Note: the PDK is modified. The flow below ran on IHP SG13G2 with a modified .lib file, in which the cells' delays, pin capacitances and power were randomly rescaled. The results are therefore not those of the original IHP SG13G2. The other PDK files (.lef, .gds, wire RC) are unchanged.

<file path="config.mk">
export PLATFORM = ihp-sg13g2
export DESIGN_NAME = hilo_muldiv_unit
export DESIGN_NICKNAME = d
export VERILOG_FILES = /design/src/rtl/hilo_muldiv_unit_pkg.sv /design/src/rtl/hilo_iter_engine.sv /design/src/rtl/hilo_muldiv_unit.sv
export SDC_FILE = /design/constraint.sdc
export NUM_CORES = 1
export LEC_CHECK = 0
export CORE_MARGIN = 20
export CORE_UTILIZATION = 45
export CTS_CLUSTER_SIZE = 7
export DETAILED_ROUTE_END_ITERATION = 16
export DONT_BUFFER_PORTS = 1
export LIB_FILES = /design/modified/sg13g2_stdcell_typ_1p20V_25C.lib
export PLACE_DENSITY = 0.63
export SLEW_MARGIN = 25
export SYNTH_ARGS = -nofsm -noshare
export SYNTH_HDL_FRONTEND = slang
export SYNTH_SLANG_ARGS = --single-unit
export TNS_END_PERCENT = 10
</file>
<file path="constraint.sdc">
create_clock -name Clk -period 10.4 [get_ports Clk]
set_input_delay 2.08 -clock Clk [delete_from_list [all_inputs] [get_ports Clk]]
set_output_delay 2.08 -clock Clk [all_outputs]
set_load 0.005 [all_outputs]
</file>
<file path="src/rtl/hilo_muldiv_unit_pkg.sv">
// Shared definitions for the HI/LO multiply/divide unit: op encoding, FSM states
// and the accumulate mode applied to a finished product.
package hilo_muldiv_unit_pkg;

  typedef logic [2:0] op_t;

  localparam op_t OP_MULTU = 3'd0;
  localparam op_t OP_MULT  = 3'd1;
  localparam op_t OP_MTHI  = 3'd2;
  localparam op_t OP_MTLO  = 3'd3;
  localparam op_t OP_MADD  = 3'd4;
  localparam op_t OP_MSUB  = 3'd5;
  localparam op_t OP_DIVU  = 3'd6;
  localparam op_t OP_DIV   = 3'd7;

  typedef enum logic [1:0] {
    ST_IDLE,
    ST_RUN,
    ST_WRITE
  } state_t;

  typedef enum logic [1:0] {
    ACC_NONE,
    ACC_ADD,
    ACC_SUB
  } acc_op_e;

endpackage

</file>
<file path="src/rtl/hilo_iter_engine.sv">
// Iterative unsigned datapath: shift-add multiplier or restoring divider, retiring
// BITS_PER_CYCLE bits per step for N = WIDTH/BITS_PER_CYCLE steps after start.
module hilo_iter_engine #(
  parameter int WIDTH          = 32,
  parameter int BITS_PER_CYCLE = 1
) (
  input  logic             Clk,
  input  logic             Rst,
  input  logic             start,
  input  logic             div_mode,
  input  logic [WIDTH-1:0] opnd_a,
  input  logic [WIDTH-1:0] opnd_b,
  output logic             last,
  output logic [WIDTH-1:0] res_hi,
  output logic [WIDTH-1:0] res_lo
);

  localparam int N  = WIDTH / BITS_PER_CYCLE;
  localparam int CW = $clog2(N + 1);

  logic [CW-1:0]      cnt;
  logic               mode_q;
  // mul: a_q = shifting multiplicand, x_q = multiplier, acc_q = partial product
  // div: a_q = divisor, x_q = dividend shifting into quotient, acc_q = remainder
  logic [2*WIDTH-1:0] a_q, a_d;
  logic [2*WIDTH-1:0] acc_q, acc_d;
  logic [WIDTH-1:0]   x_q, x_d;
  logic [WIDTH:0]     rem;

  // NOTE: every variable written here gets a default first, so no path leaves it
  // unassigned and no latch is inferred; blocking '=' is intended because each
  // loop iteration builds on the previous one within the same step.
  always_comb begin
    a_d   = a_q;
    acc_d = acc_q;
    x_d   = x_q;
    rem   = acc_q[WIDTH:0];
    if (!mode_q) begin
      for (int i = 0; i < BITS_PER_CYCLE; i++) begin
        if (x_q[i]) acc_d = acc_d + (a_q << i);
      end
      a_d = a_q << BITS_PER_CYCLE;
      x_d = x_q >> BITS_PER_CYCLE;
    end else begin
      for (int i = 0; i < BITS_PER_CYCLE; i++) begin
        rem = {rem[WIDTH-1:0], x_d[WIDTH-1]};
        x_d = {x_d[WIDTH-2:0], 1'b0};
        if (rem >= {1'b0, a_q[WIDTH-1:0]}) begin
          rem    = rem - {1'b0, a_q[WIDTH-1:0]};
          x_d[0] = 1'b1;
        end
      end
      acc_d = {{(WIDTH-1){1'b0}}, rem};
    end
  end

  always_ff @(posedge Clk) begin
    if (!Rst)                cnt <= '0;
    else if (start)          cnt <= CW'(N);
    else if (cnt != '0)      cnt <= cnt - CW'(1);
  end

  // NOTE: datapath registers carry no reset; they are fully loaded on start and
  // only read after the counter (which is reset) has run down.
  always_ff @(posedge Clk) begin
    if (start) begin
      mode_q <= div_mode;
      a_q    <= {{WIDTH{1'b0}}, (div_mode ? opnd_b : opnd_a)};
      x_q    <= div_mode ? opnd_a : opnd_b;
      acc_q  <= '0;
    end else if (cnt != '0) begin
      a_q   <= a_d;
      x_q   <= x_d;
      acc_q <= acc_d;
    end
  end

  assign last   = (cnt == CW'(1));
  assign res_hi = mode_q ? acc_q[WIDTH-1:0] : acc_q[2*WIDTH-1:WIDTH];
  assign res_lo = mode_q ? x_q : acc_q[WIDTH-1:0];

endmodule

</file>
<file path="src/rtl/hilo_muldiv_unit.sv">
// HI/LO register pair with iterative MULT/MULTU/MADD/MSUB and MTHI/MTLO.
// Define HILO_MULDIV_DIV_EN to add DIV/DIVU; otherwise ops 6/7 are one-cycle no-ops.
module hilo_muldiv_unit
  import hilo_muldiv_unit_pkg::*;
#(
  parameter int WIDTH          = 32,
  parameter int BITS_PER_CYCLE = 1
) (
  input  logic             Clk,
  input  logic             Rst,
  input  logic             op_valid,
  output logic             op_ready,
  input  op_t              op,
  input  logic [WIDTH-1:0] src_a,
  input  logic [WIDTH-1:0] src_b,
  output logic             busy,
  output logic             done,
  output logic [WIDTH-1:0] HI_out,
  output logic [WIDTH-1:0] LO_out
);

  state_t             state_q, state_d;
  logic [WIDTH-1:0]   hi_q, lo_q;
  logic               done_q;
  logic               accept, is_iter_op, is_signed_op, sign_a, sign_b;
  logic [WIDTH-1:0]   mag_a, mag_b;
  logic               eng_start, eng_div, eng_last;
  logic [WIDTH-1:0]   eng_hi, eng_lo;
  logic               res_neg_q;
  acc_op_e            acc_op_q;
  logic [2*WIDTH-1:0] prod, prod_s, wr_hilo;

  assign op_ready = (state_q == ST_IDLE) && Rst;
  assign busy     = (state_q != ST_IDLE);
  assign done     = done_q;
  assign HI_out   = hi_q;
  assign LO_out   = lo_q;
  assign accept   = op_valid && op_ready;

  assign is_signed_op = op inside {OP_MULT, OP_MADD, OP_MSUB, OP_DIV};
`ifdef HILO_MULDIV_DIV_EN
  logic is_div_q, rem_neg_q;
  assign is_iter_op = !(op inside {OP_MTHI, OP_MTLO});
  assign eng_div    = op inside {OP_DIVU, OP_DIV};
`else
  assign is_iter_op = op inside {OP_MULTU, OP_MULT, OP_MADD, OP_MSUB};
  assign eng_div    = 1'b0;
`endif

  assign sign_a    = is_signed_op && src_a[WIDTH-1];
  assign sign_b    = is_signed_op && src_b[WIDTH-1];
  assign mag_a     = sign_a ? -src_a : src_a;
  assign mag_b     = sign_b ? -src_b : src_b;
  assign eng_start = accept && is_iter_op;

  hilo_iter_engine #(
    .WIDTH         (WIDTH),
    .BITS_PER_CYCLE(BITS_PER_CYCLE)
  ) u_engine (
    .Clk     (Clk),
    .Rst     (Rst),
    .start   (eng_start),
    .div_mode(eng_div),
    .opnd_a  (mag_a),
    .opnd_b  (mag_b),
    .last    (eng_last),
    .res_hi  (eng_hi),
    .res_lo  (eng_lo)
  );

  always_comb begin
    state_d = state_q;
    case (state_q)
      ST_IDLE:  if (eng_start) state_d = ST_RUN;
      ST_RUN:   if (eng_last)  state_d = ST_WRITE;
      ST_WRITE: state_d = ST_IDLE;
      default:  state_d = ST_IDLE;
    endcase
  end

  // HI/LO are frozen while busy, so they double as the MADD/MSUB accumulator.
  assign prod   = {eng_hi, eng_lo};
  assign prod_s = res_neg_q ? -prod : prod;

  always_comb begin
    case (acc_op_q)
      ACC_ADD: wr_hilo = {hi_q, lo_q} + prod_s;
      ACC_SUB: wr_hilo = {hi_q, lo_q} - prod_s;
      default: wr_hilo = prod_s;
    endcase
`ifdef HILO_MULDIV_DIV_EN
    if (is_div_q) begin
      wr_hilo[WIDTH-1:0]       = res_neg_q ? -eng_lo : eng_lo;
      wr_hilo[2*WIDTH-1:WIDTH] = rem_neg_q ? -eng_hi : eng_hi;
    end
`endif
  end

  // A zero divisor keeps the all-ones quotient unsigned; for multiply a zero
  // operand gives zero either way.
  always_ff @(posedge Clk) begin
    if (eng_start) begin
      res_neg_q <= (sign_a ^ sign_b) && (src_b != '0);
      acc_op_q  <= (op == OP_MADD) ? ACC_ADD : (op == OP_MSUB) ? ACC_SUB : ACC_NONE;
`ifdef HILO_MULDIV_DIV_EN
      is_div_q  <= eng_div;
      rem_neg_q <= sign_a;
`endif
    end
  end

  always_ff @(posedge Clk) begin
    if (!Rst) begin
      state_q <= ST_IDLE;
      hi_q    <= '0;
      lo_q    <= '0;
      done_q  <= 1'b0;
    end else begin
      state_q <= state_d;
      done_q  <= 1'b0;
      if (accept) begin
        case (op)
          OP_MTHI: begin
            hi_q   <= src_a;
            done_q <= 1'b1;
          end
          OP_MTLO: begin
            lo_q   <= src_a;
            done_q <= 1'b1;
          end
`ifdef HILO_MULDIV_DIV_EN
`else
          OP_DIVU, OP_DIV: done_q <= 1'b1;
`endif
          default: ;
        endcase
      end
      if (state_q == ST_WRITE) begin
        hi_q   <= wr_hilo[2*WIDTH-1:WIDTH];
        lo_q   <= wr_hilo[WIDTH-1:0];
        done_q <= 1'b1;
      end
    end
  end

endmodule

</file>
<file path="ihp-sg13g2_excerpts/config.mk">
# Excerpt of ihp-sg13g2/config.mk
# The design's config.mk overrides what is set with ?=.
export DONT_USE_CELLS += \
sg13g2_lgcp_1 \
sg13g2_sighold \
sg13g2_slgcp_1 \
sg13g2_dfrbp_2
export IO_PLACER_V ?= Metal2
export IO_PLACER_H ?= Metal3
export CORE_MARGIN ?= 17.5
export PLACE_DENSITY ?= 0.65
export MIN_ROUTING_LAYER    ?= Metal2
export MAX_ROUTING_LAYER    ?= Metal5
</file>
<file path="ihp-sg13g2_excerpts/tech.lef">
# Excerpt of ihp-sg13g2/lef/sg13g2_tech.lef
LAYER Metal2
  TYPE ROUTING ;
  DIRECTION VERTICAL ;
  PITCH 0.48 ;
  WIDTH 0.20 ;
END Metal2
LAYER Metal3
  TYPE ROUTING ;
  DIRECTION HORIZONTAL ;
  PITCH 0.42 ;
  WIDTH 0.20 ;
END Metal3
LAYER Metal4
  TYPE ROUTING ;
  DIRECTION VERTICAL ;
  PITCH 0.48 ;
  WIDTH 0.20 ;
END Metal4
LAYER Metal5
  TYPE ROUTING ;
  DIRECTION HORIZONTAL ;
  PITCH 0.42 ;
  WIDTH 0.20 ;
END Metal5
# Excerpt of ihp-sg13g2/lef/sg13g2_stdcell.lef
SITE CoreSite
  CLASS CORE ;
  SIZE 0.48 BY 3.78 ;
END CoreSite
</file>
<file path="ihp-sg13g2_excerpts/setRC.tcl">
# Excerpt of ihp-sg13g2/setRC.tcl
# Resistance in kohm and capacitance in pF, per um of wire. Final timing uses extracted values instead.
set_layer_rc -layer Metal2 -resistance 2.53519E-03 -capacitance 1.69121E-04
set_layer_rc -layer Metal3 -resistance 1.54329E-03 -capacitance 1.82832E-04
set_layer_rc -layer Metal4 -resistance 6.31424E-04 -capacitance 1.66454E-04
set_layer_rc -layer Metal5 -resistance 6.84051E-04 -capacitance 8.57431E-05
set_wire_rc -signal -resistance 2.07259E-03 -capacitance 1.73072E-04
set_wire_rc -clock -resistance 2.48603E-03 -capacitance 1.44812E-04
</file>
<file path="ihp-sg13g2_excerpts/modified/cells.lib">
/* modified .lib: these are not the original PDK's values */
/* An excerpt, not the whole library; the values are the modified ones that the flow read. Cells:
   for some kinds of gate, the type with the most instances after synthesis of the first run. Some
   cells of the worst setup path after layout of the first run are included. Some of that path's
   arcs have their delay table, with only the index points near the path's slews and loads. Further
   tables are examples, with their first few index points only. Other cells, attributes and tables
   are omitted. */
/* /design/modified/sg13g2_stdcell_typ_1p20V_25C.lib (modified) */
library (sg13g2_stdcell_typ_1p20V_25C) {
  delay_model : table_lookup;
  capacitive_load_unit (1,pf);
  leakage_power_unit : "1pW";
  time_unit : "1ns";
  voltage_unit : "1V";
  nom_voltage : 1.2;
  power_lut_template (POWER_7x7ds1) {
    variable_1 : input_transition_time;
    variable_2 : total_output_net_capacitance;
  }
  lu_table_template (TIMING_DELAY_7x7ds1) {
    variable_1 : input_net_transition;
    variable_2 : total_output_net_capacitance;
  }
  power_lut_template (passive_POWER_7x1ds1) {
    variable_1 : input_transition_time;
  }
  cell (sg13g2_a21oi_1) {
    area : 9.072;
    cell_leakage_power : 131.649;
    pin (Y) {
      direction : "output";
      function : "!((A1*A2)+B1)";
      max_capacitance : 0.3;
      timing () {
        related_pin : "A2";
        timing_sense : negative_unate;
        timing_type : combinational;
        cell_rise (TIMING_DELAY_7x7ds1) {
          index_1 ("0.0186, 0.0966");
          index_2 ("0.001, 0.0234");
          values ( \
            "0.0401102, 0.136109", \
            "0.0606809, 0.160335" \
          );
        }
      }
    }
    pin (A1) {
      direction : "input";
      capacitance : 0.00328517;
    }
    pin (A2) {
      direction : "input";
      capacitance : 0.00332394;
    }
    pin (B1) {
      direction : "input";
      capacitance : 0.00313734;
    }
  }
  cell (sg13g2_and2_1) {
    area : 9.072;
    cell_leakage_power : 123.849;
    pin (X) {
      direction : "output";
      function : "(A*B)";
      max_capacitance : 0.3;
      timing () {
        related_pin : "A";
        timing_sense : positive_unate;
        timing_type : combinational;
        cell_rise (TIMING_DELAY_7x7ds1) {
          index_1 ("0.0186, 0.0966, 0.174");
          index_2 ("0.001, 0.0234");
          values ( \
            "0.0457453, 0.0932066", \
            "0.0679562, 0.116089", \
            "0.0825316, 0.131235" \
          );
        }
      }
    }
    pin (A) {
      direction : "input";
      capacitance : 0.00361044;
    }
    pin (B) {
      direction : "input";
      capacitance : 0.00360129;
    }
  }
  cell (sg13g2_buf_1) {
    area : 7.2576;
    cell_leakage_power : 147.825;
    pin (X) {
      direction : "output";
      function : "A";
      max_capacitance : 0.3;
      timing () {
        related_pin : "A";
        timing_sense : positive_unate;
        timing_type : combinational;
        cell_rise (TIMING_DELAY_7x7ds1) {
          index_1 ("0.0966, 0.174, 0.3294");
          index_2 ("0.001, 0.0234, 0.039, 0.0648");
          values ( \
            "0.0896122, 0.161166, 0.208305, 0.285865", \
            "0.112091, 0.184441, 0.23149, 0.309181", \
            "0.143541, 0.21892, 0.265881, 0.343221" \
          );
        }
      }
    }
    pin (A) {
      direction : "input";
      capacitance : 0.00287451;
    }
  }
  cell (sg13g2_dfrbpq_1) {
    area : 48.9888;
    cell_leakage_power : 530.937;
    pin (Q) {
      direction : "output";
      function : "IQ";
      max_capacitance : 0.3;
      timing () {
        related_pin : "CLK";
        timing_sense : non_unate;
        timing_type : rising_edge;
        cell_rise (TIMING_DELAY_7x7ds1) {
          index_1 ("0.0186, 0.0966, 0.174");
          index_2 ("0.039, 0.0648");
          values ( \
            "0.256926, 0.32664", \
            "0.29404, 0.363407", \
            "0.318811, 0.388167" \
          );
        }
      }
    }
    pin (CLK) {
      direction : "input";
      capacitance : 0.00299125;
      internal_power () {
        rise_power (passive_POWER_7x1ds1) {
          index_1 ("0.0186, 0.0966, 0.174");
          values ( \
            "0.00950025, 0.00916803, 0.00919073" \
          );
        }
      }
    }
    pin (D) {
      direction : "input";
      capacitance : 0.00153319;
    }
    pin (RESET_B) {
      direction : "input";
      capacitance : 0.00549359;
    }
    ff (IQ,IQN) {
      clear : "RESET_B'";
      clocked_on : "CLK";
      next_state : "D";
    }
  }
  cell (sg13g2_inv_1) {
    area : 5.4432;
    cell_leakage_power : 42.8422;
    pin (Y) {
      direction : "output";
      function : "!(A)";
      max_capacitance : 0.3;
      timing () {
        related_pin : "A";
        timing_sense : negative_unate;
        timing_type : combinational;
        cell_fall (TIMING_DELAY_7x7ds1) {
          index_1 ("0.0966, 0.174, 0.3294");
          index_2 ("0.0234, 0.039");
          values ( \
            "0.101351, 0.133715", \
            "0.13063, 0.168708", \
            "0.174442, 0.223564" \
          );
        }
      }
    }
    pin (A) {
      direction : "input";
      capacitance : 0.00286745;
    }
  }
  cell (sg13g2_mux2_1) {
    area : 18.144;
    cell_leakage_power : 184.754;
    pin (X) {
      direction : "output";
      function : "(!S*A0)+(S*A1)";
      max_capacitance : 0.3;
      timing () {
        related_pin : "A0";
        timing_sense : positive_unate;
        timing_type : combinational;
        cell_rise (TIMING_DELAY_7x7ds1) {
          index_1 ("0.0186, 0.0966");
          index_2 ("0.001, 0.0234");
          values ( \
            "0.0474351, 0.0898365", \
            "0.068758, 0.111359" \
          );
        }
      }
    }
    pin (A0) {
      direction : "input";
      capacitance : 0.00311422;
    }
    pin (A1) {
      direction : "input";
      capacitance : 0.00323076;
    }
    pin (S) {
      direction : "input";
      capacitance : 0.00565635;
    }
  }
  cell (sg13g2_nand2_1) {
    area : 7.2576;
    cell_leakage_power : 73.121;
    pin (Y) {
      direction : "output";
      function : "!(A*B)";
      max_capacitance : 0.3;
    }
    pin (A) {
      direction : "input";
      capacitance : 0.00320338;
    }
    pin (B) {
      direction : "input";
      capacitance : 0.00330571;
    }
  }
  cell (sg13g2_nand3b_1) {
    area : 12.7008;
    pin (Y) {
      direction : "output";
      function : "!(!A_N*B*C)";
      max_capacitance : 0.3;
      timing () {
        related_pin : "B";
        timing_sense : negative_unate;
        timing_type : combinational;
        cell_fall (TIMING_DELAY_7x7ds1) {
          index_1 ("0.0186, 0.0966");
          index_2 ("0.001, 0.0234");
          values ( \
            "0.039362, 0.134694", \
            "0.0567195, 0.158157" \
          );
        }
      }
    }
    pin (A_N) {
      direction : "input";
      capacitance : 0.00246704;
    }
    pin (B) {
      direction : "input";
      capacitance : 0.00330013;
    }
    pin (C) {
      direction : "input";
      capacitance : 0.00331872;
    }
  }
  cell (sg13g2_nor2_1) {
    area : 7.2576;
    cell_leakage_power : 59.7049;
    pin (Y) {
      direction : "output";
      function : "!(A+B)";
      max_capacitance : 0.3;
    }
    pin (A) {
      direction : "input";
      capacitance : 0.00322312;
    }
    pin (B) {
      direction : "input";
      capacitance : 0.0030942;
    }
  }
  cell (sg13g2_nor3_1) {
    area : 9.072;
    pin (Y) {
      direction : "output";
      function : "!(A+B+C)";
      max_capacitance : 0.3;
      timing () {
        related_pin : "B";
        timing_sense : negative_unate;
        timing_type : combinational;
        cell_fall (TIMING_DELAY_7x7ds1) {
          index_1 ("0.0966, 0.174");
          index_2 ("0.001, 0.0234, 0.039");
          values ( \
            "0.049422, 0.109839, 0.141708", \
            "0.0635335, 0.141247, 0.178573" \
          );
        }
      }
    }
    pin (A) {
      direction : "input";
      capacitance : 0.00319164;
    }
    pin (B) {
      direction : "input";
      capacitance : 0.0032036;
    }
    pin (C) {
      direction : "input";
      capacitance : 0.00307269;
    }
  }
  cell (sg13g2_o21ai_1) {
    area : 9.072;
    cell_leakage_power : 88.648;
    pin (Y) {
      direction : "output";
      function : "!((A1+A2)*B1)";
      max_capacitance : 0.3;
      timing () {
        related_pin : "A2";
        timing_sense : negative_unate;
        timing_type : combinational;
        cell_rise (TIMING_DELAY_7x7ds1) {
          index_1 ("0.0186, 0.0966, 0.174, 0.3294");
          index_2 ("0.001, 0.0234");
          values ( \
            "0.0391841, 0.144964", \
            "0.0588913, 0.168835", \
            "0.0727231, 0.192153", \
            "0.0926784, 0.2355" \
          );
        }
      }
      internal_power () {
        related_pin : "B1";
        rise_power (POWER_7x7ds1) {
          index_1 ("0.0186, 0.0966");
          index_2 ("0.001, 0.0234");
          values ( \
            "0.00200232, 0.00260952", \
            "0.00182099, 0.00233046" \
          );
        }
      }
    }
    pin (A1) {
      direction : "input";
      capacitance : 0.00421444;
    }
    pin (A2) {
      direction : "input";
      capacitance : 0.00417575;
    }
    pin (B1) {
      direction : "input";
      capacitance : 0.00401204;
    }
  }
  cell (sg13g2_or2_1) {
    area : 9.072;
    cell_leakage_power : 79.2775;
    pin (X) {
      direction : "output";
      function : "(A+B)";
      max_capacitance : 0.3;
    }
    pin (A) {
      direction : "input";
      capacitance : 0.00303656;
    }
    pin (B) {
      direction : "input";
      capacitance : 0.00282546;
    }
  }
  cell (sg13g2_or3_1) {
    area : 12.7008;
    pin (X) {
      direction : "output";
      function : "(A+B+C)";
      max_capacitance : 0.3;
      timing () {
        related_pin : "A";
        timing_sense : positive_unate;
        timing_type : combinational;
        cell_fall (TIMING_DELAY_7x7ds1) {
          index_1 ("0.0186, 0.0966, 0.174, 0.3294");
          index_2 ("0.001, 0.0234, 0.039");
          values ( \
            "0.111691, 0.174644, 0.206457", \
            "0.134377, 0.19746, 0.229574", \
            "0.150215, 0.214292, 0.246438", \
            "0.173562, 0.240348, 0.27288" \
          );
        }
      }
    }
    pin (A) {
      direction : "input";
      capacitance : 0.0031909;
    }
    pin (B) {
      direction : "input";
      capacitance : 0.00310898;
    }
    pin (C) {
      direction : "input";
      capacitance : 0.00295579;
    }
  }
  cell (sg13g2_tiehi) {
    area : 7.2576;
    cell_leakage_power : 78.3892;
    pin (L_HI) {
      direction : "output";
      function : "1";
    }
  }
  cell (sg13g2_xnor2_1) {
    area : 14.5152;
    cell_leakage_power : 190.872;
    pin (Y) {
      direction : "output";
      function : "!(A^B)";
      max_capacitance : 0.3;
      timing () {
        related_pin : "A";
        timing_sense : non_unate;
        timing_type : combinational;
        cell_rise (TIMING_DELAY_7x7ds1) {
          index_1 ("0.0966, 0.174");
          index_2 ("0.001, 0.0234");
          values ( \
            "0.0893122, 0.238255", \
            "0.107961, 0.26854" \
          );
        }
      }
      internal_power () {
        related_pin : "B";
        rise_power (POWER_7x7ds1) {
          index_1 ("0.0186, 0.0966, 0.174");
          index_2 ("0.001, 0.0234");
          values ( \
            "0.00588645, 0.00586198", \
            "0.00563693, 0.00575359", \
            "0.00564106, 0.0057639" \
          );
        }
      }
    }
    pin (A) {
      direction : "input";
      capacitance : 0.00702724;
    }
    pin (B) {
      direction : "input";
      capacitance : 0.00636039;
    }
  }
}
</file>
# results with the modified .lib
## Word level (Yosys, flattened, before mapping)

Index checks and enable logic that the tools add are counted.

- Add/subtract/negate cells: 7
- Equal/unequal tests: 14
- Muxes and demuxes: 24
- Bitwise logic cells: 2
- Reductions and logical operators: 23

Operators with widths:

| cell | number |
|---|---|
| $mux W32 | 12 |
| $add A64 B64 Y64 | 2 |
| $mux W64 | 2 |
| $pmux W64 S2 | 1 |
| $neg A32 Y32 | 2 |
| $neg A64 Y64 | 1 |
| $sub A64 B64 Y64 | 1 |
| $reduce_bool A32 Y1 | 1 |
| $eq A3 B3 Y1 const B | 4 |
| $mux W6 | 2 |
| $reduce_bool A2 Y1 | 5 |
| $reduce_and A2 Y1 | 4 |
| $reduce_bool A4 Y1 | 2 |
| $eq A3 B2 Y1 const B | 2 |
| $eq A6 B1 Y1 const B | 1 |
| $logic_and A1 B1 Y1 | 6 |
| $mux W2 | 3 |
| $reduce_bool A6 Y1 | 1 |
| $sub A6 B1 Y6 const B | 1 |
| $eq A2 B1 Y1 const B | 2 |
| $eq A2 B2 Y1 const B | 2 |
| $ne A2 B2 Y1 const B | 2 |
| $pmux W2 S2 | 1 |
| $reduce_or A4 Y1 | 1 |
| other kinds (7) | 9 |

- Flip-flop bits (word level): 236
- Input bits: 70
- Output and inout bits: 67
- Word-level logic and storage cells: 82

## Longest topological paths before layout

Gate-level depths: netlist of the first run.

- Depth in word-level cells: 6
- Depth in mapped cells: 34
- Depth with buffers taken out: 25

## Hierarchy

From an unflattened synthesis of the first run, not the netlist that was laid out.

- Cells, all modules: 4538
- Area total of the unflattened synthesis: 53115.4 um^2

Modules (own cells, without submodules):

| module | instances | cells each | area each (um^2) | sequential area each (um^2) |
|---|---|---|---|---|
| hilo_iter_engine | 1 | 2235 | 27995.9 | 8181.1 |
| hilo_muldiv_unit | 1 | 2303 | 25119.5 | 3429.2 |

## Worst setup path before layout of the first run

OpenSTA, ideal clock, no wires.

- Kind: input -> output
- Start point: in Rst
- End point: out op_ready
- Arrival: 2.478 ns
- Data required time: 8.320 ns
- Slack: 5.842 ns
- Stages on the path: 4
- Path buffers: 2
- Cell sequence: buf_1 inv_1 buf_2 nor3_1

- Cells in the longest elaborated chain, start to end: 1

Ends and longest elaborated chain:

| element | line | RTL |
|---|---|---|
| start, declared | hilo_muldiv_unit.sv:10 | `input logic Rst,` |
| $logic_and A1 B1 Y1 | hilo_muldiv_unit.sv:33 | `assign op_ready = (state_q == ST_IDLE) && Rst;` |
| end, declared | hilo_muldiv_unit.sv:12 | `output logic op_ready,` |

No other way between the ends.

## Final worst setup path of the first run

- Start point: reg res_neg_q
- End point: reg hi_q[29] (netlist: HI_out[29])

- Cells in the longest elaborated chain, start to end: 4
- Elaborated cells on any way between the ends: 5
- Classes of those cells: add/sub (2); mux (3)

Ends and longest elaborated chain:

| element | line | RTL |
|---|---|---|
| start, declared | hilo_muldiv_unit.sv:29 | `logic res_neg_q;` |
| start signal, assigned | hilo_muldiv_unit.sv:103 | `res_neg_q <= (sign_a ^ sign_b) && (src_b != '0);` |
| $mux W64 * | hilo_muldiv_unit.sv:83 | `assign prod_s = res_neg_q ? -prod : prod;` |
| $sub A64 B64 Y64 / $add A64 B64 Y64 (equally long branches) | hilo_muldiv_unit.sv:88, hilo_muldiv_unit.sv:87 |  |
| $pmux W64 S2 * | hilo_muldiv_unit.sv:86 | `case (acc_op_q)` |
| $mux W32 * | hilo_muldiv_unit.sv:138 | `if (state_q == ST_WRITE) begin` |
| end signal, assigned | hilo_muldiv_unit.sv:124 | `hi_q <= src_a;` |
| end signal, assigned | hilo_muldiv_unit.sv:139 | `hi_q <= wr_hilo[2*WIDTH-1:WIDTH];` |
| end, declared | hilo_muldiv_unit.sv:23 | `logic [WIDTH-1:0] hi_q, lo_q;` |

Mark *: on every way between the ends. The rest lies on a longest branch, timed or not.
A chain may end at the register's enable or synchronous reset.

## The excerpt's cells in the synthesized netlist of the first run

Cells by type:

| cell type | number | area of all instances (um^2) |
|---|---|---|
| nor2_1 | 464 | 3367.5 |
| nand2_1 | 451 | 3273.2 |
| o21ai_1 | 378 | 3429.2 |
| buf_1 | 331 | 2402.3 |
| xnor2_1 | 319 | 4630.3 |
| a21oi_1 | 254 | 2304.3 |
| dfrbpq_1 | 236 | 11561.4 |
| nor3_1 | 116 | 1052.4 |
| inv_1 | 95 | 517.1 |
| mux2_1 | 93 | 1687.4 |
| and2_1 | 67 | 607.8 |
| or2_1 | 58 | 526.2 |
| nand3b_1 | 16 | 203.2 |
| or3_1 | 12 | 152.4 |
| tiehi | 1 | 7.3 |
| other types (23) | 662 | 7826.1 |
| total | 3553 | 43548.1 |

## Cell delays on the worst setup path of the routed design of the first run

Loads are pin plus wire capacitance. Wire resistance can move a delay away from a plain table lookup.

- Kind: register -> register
- Launch clock arrival: 0.3296 ns

Arcs:

| cell type | timing arc | transitions | input wire delay (ns) | input slew (ns) | load (pF) | cell delay (ns) | arrival at the output (ns) |
|---|---|---|---|---|---|---|---|
| dfrbpq_1 | CLK->Q | rise->rise | 0.0000 | 0.0312 | 0.0534 | 0.3003 | 0.6300 |
| inv_1 | A->Y | rise->fall | 0.0024 | 0.2142 | 0.0374 | 0.1782 | 0.8106 |
| xnor2_1 | A->Y | fall->rise | 0.0003 | 0.1352 | 0.0080 | 0.1466 | 0.9576 |
| buf_1 | A->X | rise->rise | 0.0000 | 0.1335 | 0.0642 | 0.2937 | 1.2513 |
| buf_1 | A->X | rise->rise | 0.0014 | 0.2867 | 0.0335 | 0.2396 | 1.4923 |
| buf_1 | A->X | rise->rise | 0.0003 | 0.1545 | 0.0200 | 0.1675 | 1.6600 |
| buf_1 | A->X | rise->rise | 0.0001 | 0.0974 | 0.0351 | 0.1965 | 1.8566 |
| buf_1 | A->X | rise->rise | 0.0005 | 0.1605 | 0.0548 | 0.2736 | 2.1307 |
| buf_1 | A->X | rise->rise | 0.0020 | 0.2460 | 0.0351 | 0.2353 | 2.3680 |
| buf_1 | A->X | rise->rise | 0.0002 | 0.1615 | 0.0378 | 0.2240 | 2.5922 |
| buf_1 | A->X | rise->rise | 0.0003 | 0.1726 | 0.0271 | 0.1951 | 2.7876 |
| nor3_1 | B->Y | rise->fall | 0.0001 | 0.1264 | 0.0034 | 0.0619 | 2.8496 |
| (+9 left out) | - | - | - | - | - | - | - |
| nand3b_1 | B->Y | rise->fall | 0.0001 | 0.0508 | 0.0048 | 0.0630 | 3.7051 |
| o21ai_1 | A2->Y | fall->rise | 0.0000 | 0.0487 | 0.0212 | 0.1436 | 3.8487 |
| a22oi_1 | B1->Y | rise->fall | 0.0005 | 0.1586 | 0.0188 | 0.1247 | 3.9739 |
| o21ai_1 | A2->Y | fall->rise | 0.0003 | 0.1030 | 0.0164 | 0.1363 | 4.1105 |
| nor2_2 | B->Y | rise->fall | 0.0002 | 0.1307 | 0.0095 | 0.0570 | 4.1678 |
| o21ai_1 | A2->Y | fall->rise | 0.0000 | 0.0585 | 0.0147 | 0.1152 | 4.2830 |
| a221oi_1 | B1->Y | rise->fall | 0.0001 | 0.1178 | 0.0176 | 0.1199 | 4.4030 |
| o21ai_1 | A2->Y | fall->rise | 0.0001 | 0.1040 | 0.0122 | 0.1154 | 4.5185 |
| a22oi_1 | A1->Y | rise->fall | 0.0001 | 0.1092 | 0.0135 | 0.1021 | 4.6208 |
| or3_1 | A->X | fall->fall | 0.0001 | 0.1005 | 0.0037 | 0.1429 | 4.7638 |
| a21o_1 | A2->X | fall->fall | 0.0000 | 0.0305 | 0.0045 | 0.0842 | 4.8480 |
| a21oi_1 | A2->Y | fall->rise | 0.0000 | 0.0239 | 0.0022 | 0.0468 | 4.8948 |

- Arrival: 4.8949 ns
- Data required time: 10.6075 ns
- Slack: 5.7126 ns

# results with the modified .lib
==> metrics.yaml, run 1 <==
die_h_um: 351
ioPinCount: 137
critPathMaxStageDelay_ns: 0.30
cap_violations: 0
synthFlopType: "dfrbpq_1"
reg2reg_from: "res_neg_q"
drc: 0
skew_ns: 0.0110
p_comb_frac: 0.525
synth-seq-cells: 236
cts_root_buffer: "buf_16"
grt-ovfl-total: 0
clkPwrFrac: 0.157
placement.io_buffers: 0
maxSlewHeadroom: 0.763
fin_area_um2: 46300
core_area_um2: 95100
drv_fanout: 0
slew_violations: 0
n_tap_cell: 0
timing.final.crit_share: 0.451
leakagePower_uw: 4.11
worstMarginPinSlew_ns: 0.595
outcome: "finished, final reports clean"
die_area_um2: 123000
reg2reg_depth: 32
topRoutingLayerUsed: "Metal5"
fin_nets: 3785
holdWs_ns: 0.264
synth.distinct_cells: 38
switching_share: 0.458
h-tree-depth: 3
hold_viol: 0
ys_warn_count: 1
cts_setup_buffers: 0
critPathKind: "reg2reg"
crit_top_cell: "buf_1"
hold_class: "reg2reg"
grt_pass1_vias: 22300
drive_above_1_share: 0.0199
p_sw_uw: 2350
pwr-share-seq: 0.318
syn_inst: 3553
hold_depth: 2
die_w_um: 351
p_total_uw: 5140
wirelength_um: 102000
cp_data_arrival_time_ns: 4.89
route.metal4.wl_um: 3690
worstPathRequired_ns: 10.61
start_util: 0.458
metal2Wirelength_um: 47300
diodes: 0
cts_sinks: 236
ir_worst_vdd_mv: 3.28
post_cts_resized: 0
whs_endpoint: "u_engine.x_q[31]"
syn_area_um2: 43600
placed_area_um2: 44100
internal_power_uw: 2780
grt_pass1_wl_um: 154000
cellPowerDensity_nw_per_um2: 111
rows: 81
crit_fanout: 8
antenna_found_initial: 0
vias: 23000
clk_latency_ns: 0.33
grt.total_usage: 0.106
firstDrtPassIters: 5
cts_tree: "done"
timing.fmax_mhz: 213
min_period_ns: 4.69
endpoint_kind: "flop"
wire_per_inst_um: 27.4
cts_buffer_depth: 3
ant_nets: 0
syn_avg_cell_area_um2: 12.3
final-setup-viol-count: 0
gp_congestion: 0.528
postCtsHoldBufs: 0
drt_iter0_markers: 1236
area_growth_pct: 6.37
grt_max_degree: 9
hold_start: "u_engine.x_q[31]"
cts_buffers: 43
rsz0062_at_grt: "no"
ys_seq_area_frac: 0.265
nFillCells: 5937
setup_tns_ns: 0
via_per_inst: 6.17
r2r-end: "HI_out[29]"
cpMaxStageDelayCell: "dfrbpq_1"
route.metal3.wl_um: 50700
dp_hpwl_um: 82700
post-route-util: 0.487
clk_pin_slew_ns: 0.03
startpoint_type: "flop"
r2r_slack_ns: 5.71
## critical path, delay by kind of cell (launching register included)
family	cells	cell delay [ns]
buffers and inverters	9	2.01
AND/OR/NAND/NOR	9	0.73
XOR/XNOR	1	0.15
flip-flops	1	0.30
AO/OA/AOI/OAI	13	1.36
## through the flow
| stage | worst slack, ns | cells |
|---|---|---|
| 4_1_cts | 5.81 | 3720 |
| 5_1_grt | 5.36 | 3720 |
| 3_3_place_gp | 5.72 | 3670 |
| 6_report | 5.71 | 3720 |
| 3_5_place_dp | 5.67 | 3670 |
| 2_1_floorplan | 5.84 | 3788 |
## layer usage
| layer | GRT usage | vias to the layer above |
|---|---|---|
| Metal1 | - | 12100 |
| Metal2 | 0.231 | 10300 |
| Metal3 | 0.194 | 529 |
| Metal4 | 0.00230 | 20 |
| Metal5 | 0.000583 | - |
## state kept, by name, indices dropped and copies added (netlist names)
register / count
u_engine.cnt: 6
u_engine.x_q: 32
state_q: 2
LO_out: 32
done: 1
res_neg_q: 1
HI_out: 32
u_engine.a_q: 64
acc_op_q: 2
u_engine.acc_q: 64
## power groups by stage
stage | sequential [µW] | combinational (µW) | clock [µW]
global route | 1660 | 2980 | 854
floorplan | 1440 | 2330 | 0
detailed placement | 1640 | 2660 | 0
CTS | 1630 | 2670 | 816
global placement | 1640 | 2640 | 0
finish | 1630 | 2700 | 808
## cells in the final DEF, fill, tap and decap left out, types with 23 or more instances in the layout
cell type	Yosys	final
a21oi_1	254	254
nor2_1	464	464
o21ai_1	378	378
a22oi_1	79	79
xnor2_1	319	319
nand2b_1	53	53
or2_1	58	58
mux2_1	93	93
tiehi	1	236
nand4_1	24	24
and3_1	23	23
buf_1	331	281
dfrbpq_1	236	236
nor2b_1	48	48
and2_1	67	67
buf_16	0	49
inv_1	95	95
a221oi_1	49	49
nand2_1	451	451
nor3_1	116	116
xor2_1	121	121
nand3_1	92	92
a21o_1	50	50
## area by class of cell
cell class,count,area (µm²),area share
clock inverters,1,7.26,0.000157
repair buffers,281,2040,0.0440
clock buffers,49,2220,0.0480
inverters,95,517,0.0112
tie cells,236,1710,0.0370
flip-flops and latches,236,11600,0.250
multi-input cells,2822,28300,0.610
## cells in the mapped netlist (4+ instances only)
cell type	n	area, µm²
nand2_2	4	43.5
nand4_1	24	261
inv_1	95	517
o21ai_1	378	3430
nand3b_1	16	203
nor2b_1	48	435
nor4_2	8	174
buf_2	43	390
nor3_1	116	1050
mux2_1	93	1690
or4_1	11	160
nand2_1	451	3270
a22oi_1	79	857
and2_1	67	608
or2_1	58	526
or3_1	12	152
nor4_1	18	196
nand3_1	92	835
buf_4	20	290
and3_1	23	292
xor2_1	121	1760
a21o_1	50	635
a21oi_1	254	2300
nor2_2	4	43.5
xnor2_1	319	4630
dfrbpq_1	236	11600
nor2_1	464	3370
a221oi_1	49	711
nor3_2	4	65.3
buf_8	5	118
buf_1	331	2400
nand2b_1	53	481
## kinds of logic after synthesis
group / after synthesis / synth area share
AND/OR/NAND/NOR: 1478 / 0.281
AO/OA/AOI/OAI: 811 / 0.183
buffers and inverters: 494 / 0.0854
XOR/XNOR: 440 / 0.147
flip-flops: 236 / 0.265
multiplexers: 93 / 0.0387
other: 1 / 0.000167
## how the worst max path moves through the flow
| stage | from | to | slack, ns | cells past startpoint |
|---|---|---|---|---|
| floorplan | Rst | op_ready | 5.84 | 4 |
| global placement | src_b[1] | u_engine.x_q[31] | 5.72 | 25 |
| detailed placement | src_b[1] | u_engine.x_q[31] | 5.67 | 25 |
| CTS | res_neg_q | HI_out[29] | 5.81 | 32 |
| global route | res_neg_q | HI_out[29] | 5.36 | 32 |
| finish | res_neg_q | HI_out[29] | 5.71 | 32 |
(Power assumes the default switching activity.)
==> run 2: changes to the inputs <==
==> constraint.sdc (replaced) <==
create_clock -name Clk -period 4.89 [get_ports Clk]
set_input_delay 0.978 -clock Clk [delete_from_list [all_inputs] [get_ports Clk]]
set_output_delay 0.978 -clock Clk [all_outputs]
set_load 0.005 [all_outputs]
# results with the modified .lib
==> run 2 against run 1 <==
  * Global-route usage down 0.19 points
  * Die area unchanged
  * Via count grew 0.72%
  * Combinational power rose by 110%
  * Highest routed layer unchanged
==> metrics.yaml, run 2 (synthesis results as in run 1) <==
outcome: "finished, final reports clean"
worstMarginPinSlew_ns: 0.900  # +0.305 ns
post_cts_resized: 0  # unchanged
postCtsHoldBufs: 0  # unchanged
largestRegisters: "u_engine.a_q (64), u_engine.acc_q (64)"
via_per_inst: 6.18  # +0.13%
fin_nets: 3802  # +0.45%
cts_root_buffer: "buf_16"
placement.io_buffers: 0  # unchanged
route.metal3.wl_um: 50500  # -0.41%
final_cell_mix: "nor2_1, nand2_1, o21ai_1"
dp_hpwl_um: 80500  # -2.6%
post-route-util: 0.489  # +0.00172
start_util: 0.458  # unchanged
antenna_found_initial: 0  # unchanged
route.metal4.wl_um: 4640  # +26%
grt_pass1_vias: 22200  # -0.35%
skew_ns: 0.0148  # +0.00381 ns
setup_tns_ns: 0  # unchanged
hold_viol: 0  # unchanged
worstPathRequired_ns: 5.10  # -5.51 ns
cts_buffers: 43  # unchanged
timing.fmax_mhz: 234  # +9.7%
ir_worst_vdd_mv: 4.81  # +47%
core_area_um2: 95100  # unchanged
die_h_um: 351  # unchanged
drv_fanout: 0  # unchanged
gp_congestion: 0.526  # -0.44%
layout_commonest_cell: "nor2_1"
drt_iter0_markers: 1197  # -3.2%
cellPowerDensity_nw_per_um2: 235  # +110%
die_area_um2: 123000  # unchanged
nFillCells: 5854  # -1.4%
rows: 81  # unchanged
fin_cells: 3742  # +0.59%
grt_max_degree: 9  # unchanged
n_tap_cell: 0  # unchanged
leakagePower_uw: 4.13  # +0.43%
startpoint_type: "flop"
grt_pass1_wl_um: 152000  # -1.4%
endpoint_kind: "flop"
clk_pin_slew_ns: 0.03  # about the same
cap_violations: 0  # unchanged
cts_tree: "done"
crit_fanout: 8  # unchanged
cts_sinks: 236  # unchanged
cts_setup_buffers: 0  # unchanged
drc: 0  # unchanged
seqCellArea_um2: 11600  # unchanged
vias: 23100  # +0.72%
timing.final.crit_share: 0.874  # +0.423
h-tree-depth: 3  # unchanged
rsz0062_at_grt: "no"
min_period_ns: 4.27  # -0.415 ns
die_w_um: 351  # unchanged
firstDrtPassIters: 5  # unchanged
hold_class: "reg2reg"
final-setup-viol-count: 0  # unchanged
cts_buffer_depth: 3  # unchanged
maxSlewHeadroom: 0.641  # -0.122
drive_above_1_share: 0.0217  # +0.00178
ioPinCount: 137  # unchanged
multiInputGateArea_um2: 28300  # unchanged
wire_per_inst_um: 26.8  # -2.3%
place_inst: 3687  # +0.46%
area_growth_pct: 6.75
slew_violations: 0  # unchanged
critPathKind: "reg2reg"
grt-ovfl-total: 0  # unchanged
metal2Wirelength_um: 45100  # -4.7%
ant_nets: 0  # unchanged
cp_data_arrival_time_ns: 4.48  # -0.41 ns
wirelength_um: 100000  # -1.7%
grt.total_usage: 0.104  # -0.00188
clk_latency_ns: 0.34  # about the same
holdWs_ns: 0.262  # -0.00253 ns
## run 2: cell count changes in the layout (fill, tap and decap cells not counted)
cell       previous run  this run
antennanp             0         5
buf_2                 0         7
buf_1               281       291
## run 2: area by class of cell
cell class | count | share of cell area
antenna | 5 | 0.000585
multi-input combinational | 2822 | 0.608
timing repair buffer | 298 | 0.0468
inverter | 95 | 0.0111
sequential | 236 | 0.249
tie | 236 | 0.0368
clock inverter | 1 | 0.000156
clock buffer | 49 | 0.0478
## run 2: final timing paths
path / cells past startpoint / slack, ns / startpoint / endpoint
hold reg to reg: 2 / 0.26 / u_engine.x_q[31] / u_engine.x_q[31]
hold / removal: 2 / 0.26 / u_engine.x_q[31] / u_engine.x_q[31]
setup reg to reg: 26 / 0.62 / u_engine.acc_q[1] / HI_out[29]
setup / recovery: 26 / 0.62 / u_engine.acc_q[1] / HI_out[29]
## run 2: metal layers
metal | global-route usage | vias up | part of all wire
Metal1 | - | 12100 | -
Metal2 | 0.228 | 10400 | 0.45
Metal3 | 0.190 | 588 | 0.50
Metal4 | 0.00223 | 6 | 0.046
Metal5 | 0.000305 | - | 0.00080
## run 2: critical path, cell delays in order, from the launching register on
cell and delay (ns):
dfrbpq_1 0.23, nor4_2 0.33, nand4_1 0.26, nor4_2 0.32, nand2_2 0.16, nor3_2 0.27, buf_1 0.21, buf_1 0.19
nand3_1 0.16, nand2_1 0.07, xor2_1 0.28, a221oi_1 0.12, o21ai_1 0.14, nor3_1 0.06, nor2_1 0.10, nand3b_1 0.07
o21ai_1 0.13, a22oi_1 0.12, o21ai_1 0.13, nor2_2 0.06, o21ai_1 0.10, a221oi_1 0.13, o21ai_1 0.12, a22oi_1 0.11
or3_1 0.14, a21o_1 0.08, a21oi_1 0.05
## run 2: metrics by stage
step                      total power [µW]  cell area (µm²)  worst slack, ns
after floorplan                       8020            45300             1.48
after global placement                9080            44200            0.730
after detailed placement              9120            44200            0.639
after CTS                            10900            46500            0.627
after global routing                 11700            46500            0.207
final                                10900            46500            0.617
## run 2: report_power, final
group	internal [µW]	switching, µW
sequential	2940	497
clock	931	785
combinational	2040	3700
total	5920	4980
==> run 3: changes to the inputs <==
--- a/config.mk
+++ b/config.mk
@@ -5,12 +5,13 @@
 export SDC_FILE = /design/constraint.sdc
 export NUM_CORES = 1
 export LEC_CHECK = 0
-export CORE_MARGIN = 20
+export CORE_MARGIN = 24
 export CORE_UTILIZATION = 45
 export CTS_CLUSTER_SIZE = 7
 export DETAILED_ROUTE_END_ITERATION = 16
 export DONT_BUFFER_PORTS = 1
 export LIB_FILES = /design/modified/sg13g2_stdcell_typ_1p20V_25C.lib
+export MAX_ROUTING_LAYER = Metal4
 export PLACE_DENSITY = 0.63
 export SLEW_MARGIN = 25
 export SYNTH_ARGS = -nofsm -noshare
# results with the modified .lib
==> run 3 against run 2 <==
  * Final cell count fell by 0.29%
  * Via count is 0.80% lower
  * Combinational power hardly changed
  * Routed wire length is 2.3% higher
  * Register-to-register slack better by 0.12 ns
  * Setup slack gained 0.12 ns
  * Clock-buffer cell count did not move
  * Critical path depth stayed put
  * Flip-flop and latch count did not move
  * Critical path type unchanged
  * Largest power group unchanged
==> metrics.yaml, run 3 (synthesis results as in run 1) <==
placed_area_um2: 44200  # -0.11%
outcome: "finished, final reports clean"
final-setup-viol-count: 0  # unchanged
clk_pin_slew_ns: 0.03  # about the same
worstPathRequired_ns: 5.10  # about the same
antenna_found_initial: 0  # unchanged
crit_fanout: 7  # -1
grt-ovfl-total: 0  # unchanged
endpoint_kind: "flop"
start_util: 0.457  # -0.000707
grt.total_usage: 0.141  # +0.0363
grt_max_degree: 9  # unchanged
grt_pass1_vias: 22400  # +0.81%
cts_setup_buffers: 0  # unchanged
fin_ws_ns: 0.742  # +0.125 ns
ioPinCount: 137  # unchanged
p_total_uw: 10900  # +0.42%
postCtsHoldBufs: 0  # unchanged
cts_sinks: 236  # unchanged
hold_viol: 0  # unchanged
ant_nets: 0  # unchanged
metal2Wirelength_um: 47600  # +5.5%
layout_commonest_cell: "nor2_1"
core_area_um2: 95200  # +0.15%
cts_root_buffer: "buf_16"
drc: 0  # unchanged
cts_buffers: 43  # unchanged
firstDrtPassIters: 5  # unchanged
cts_tree: "done"
hold_depth: 2  # unchanged
fin_cells: 3731  # -0.29%
post_cts_resized: 0  # unchanged
skew_ns: 0.0165  # +0.00172 ns
cp_data_arrival_time_ns: 4.36  # -0.12 ns
startpoint_type: "flop"
route.metal4.wl_um: 3450  # -26%
critPathMaxStageDelay_ns: 0.30  # -0.03 ns
ir_worst_vdd_mv: 7.82  # +63%
die_w_um: 359  # +2.3%
drv_fanout: 0  # unchanged
cap_violations: 0  # unchanged
timing.final.crit_share: 0.848  # -0.0255
place_inst: 3681  # -0.16%
vias: 22900  # -0.80%
dp_hpwl_um: 82400  # +2.4%
leakagePower_uw: 4.13  # about the same
min_period_ns: 4.15  # -0.125 ns
placement.io_buffers: 0  # unchanged
slew_violations: 0  # unchanged
wire_per_inst_um: 27.5  # +2.6%
grt_pass1_wl_um: 154000  # +1.7%
drt_iter0_markers: 1334  # +11%
cpMaxStageDelayCell: "nand4_1"
wirelength_um: 103000  # +2.3%
reg2reg_depth: 26  # unchanged
area_growth_pct: 6.57
die_area_um2: 129000  # +4.6%
crit_top_cell: "o21ai_1"
die_h_um: 359  # +2.3%
setup_tns_ns: 0  # unchanged
clk_latency_ns: 0.34  # about the same
diodes: 0  # -5
nFillCells: 5899  # +0.77%
fin_area_um2: 46400  # -0.16%
gp_congestion: 0.653  # +24%
multiInputGateArea_um2: 28300  # unchanged
critPathKind: "reg2reg"
fin_nets: 3796  # -0.16%
timing.fmax_mhz: 241  # +3.0%
cellPowerDensity_nw_per_um2: 236  # +0.58%
hold_class: "reg2reg"
cts_buffer_depth: 3  # unchanged
rsz0062_at_grt: "no"
largestRegisters: "u_engine.a_q (64), u_engine.acc_q (64)"
maxSlewHeadroom: 0.719  # +0.0774
seqCellArea_um2: 11600  # unchanged
worstMarginPinSlew_ns: 0.706  # -0.194 ns
drive_above_1_share: 0.0212  # -0.000501
dp_slack_ns: 0.749  # +0.110 ns
n_tap_cell: 0  # unchanged
final_cell_mix: "nor2_1, nand2_1, o21ai_1"
via_per_inst: 6.15  # -0.51%
rows: 81  # unchanged
route.metal3.wl_um: 51600  # +2.1%
h-tree-depth: 3  # unchanged
run 3: critical path, delay by kind of cell (launching register included):
kind / cells / cell delay, ns
and+or+nand+nor: 12 / 1.91
AOI/OAI and AO/OA: 11 / 1.24
buffers and inverters: 2 / 0.39
xor gates and xnor gates: 1 / 0.28
DFF: 1 / 0.23
run 3: metal layers:
| metal | global-route usage | vias to the layer above | share of wire |
|---|---|---|---|
| Metal2 | 0.221 | 10400 | 0.46 |
| Metal4 | 0.00249 | 0 | 0.034 |
| Metal5 | - | - | 0 |
| Metal1 | - | 12100 | - |
| Metal3 | 0.187 | 497 | 0.50 |
run 3: cell type report:
cell class              count  area share
inverters                  95      0.0111
repair buffers            292      0.0459
clock inverters             1    0.000156
flip-flops and latches    236       0.249
tie cells                 236      0.0369
clock buffers              49      0.0479
multi-input cells        2822       0.609
run 3: report_power, final:
part	internal [µW]	switching (µW)
logic	2040	3720
clock network	931	789
registers	2940	516
total	5920	5030
run 3: worst paths after layout:
check,slack (ns),startpoint,endpoint
setup / recovery,0.74,u_engine.acc_q[5],HI_out[29]
hold / removal,0.26,u_engine.x_q[31],u_engine.x_q[31]
setup reg to reg,0.74,u_engine.acc_q[5],HI_out[29]
hold reg to reg,0.26,u_engine.x_q[31],u_engine.x_q[31]
run 3: metrics by stage:
step,utilization,hold slack (ns)
finish,0.487,0.256
floorplan,-,0.237
global placement,0.464,0.251
global route,0.487,0.280
detailed placement,0.464,0.251
CTS,0.487,0.258
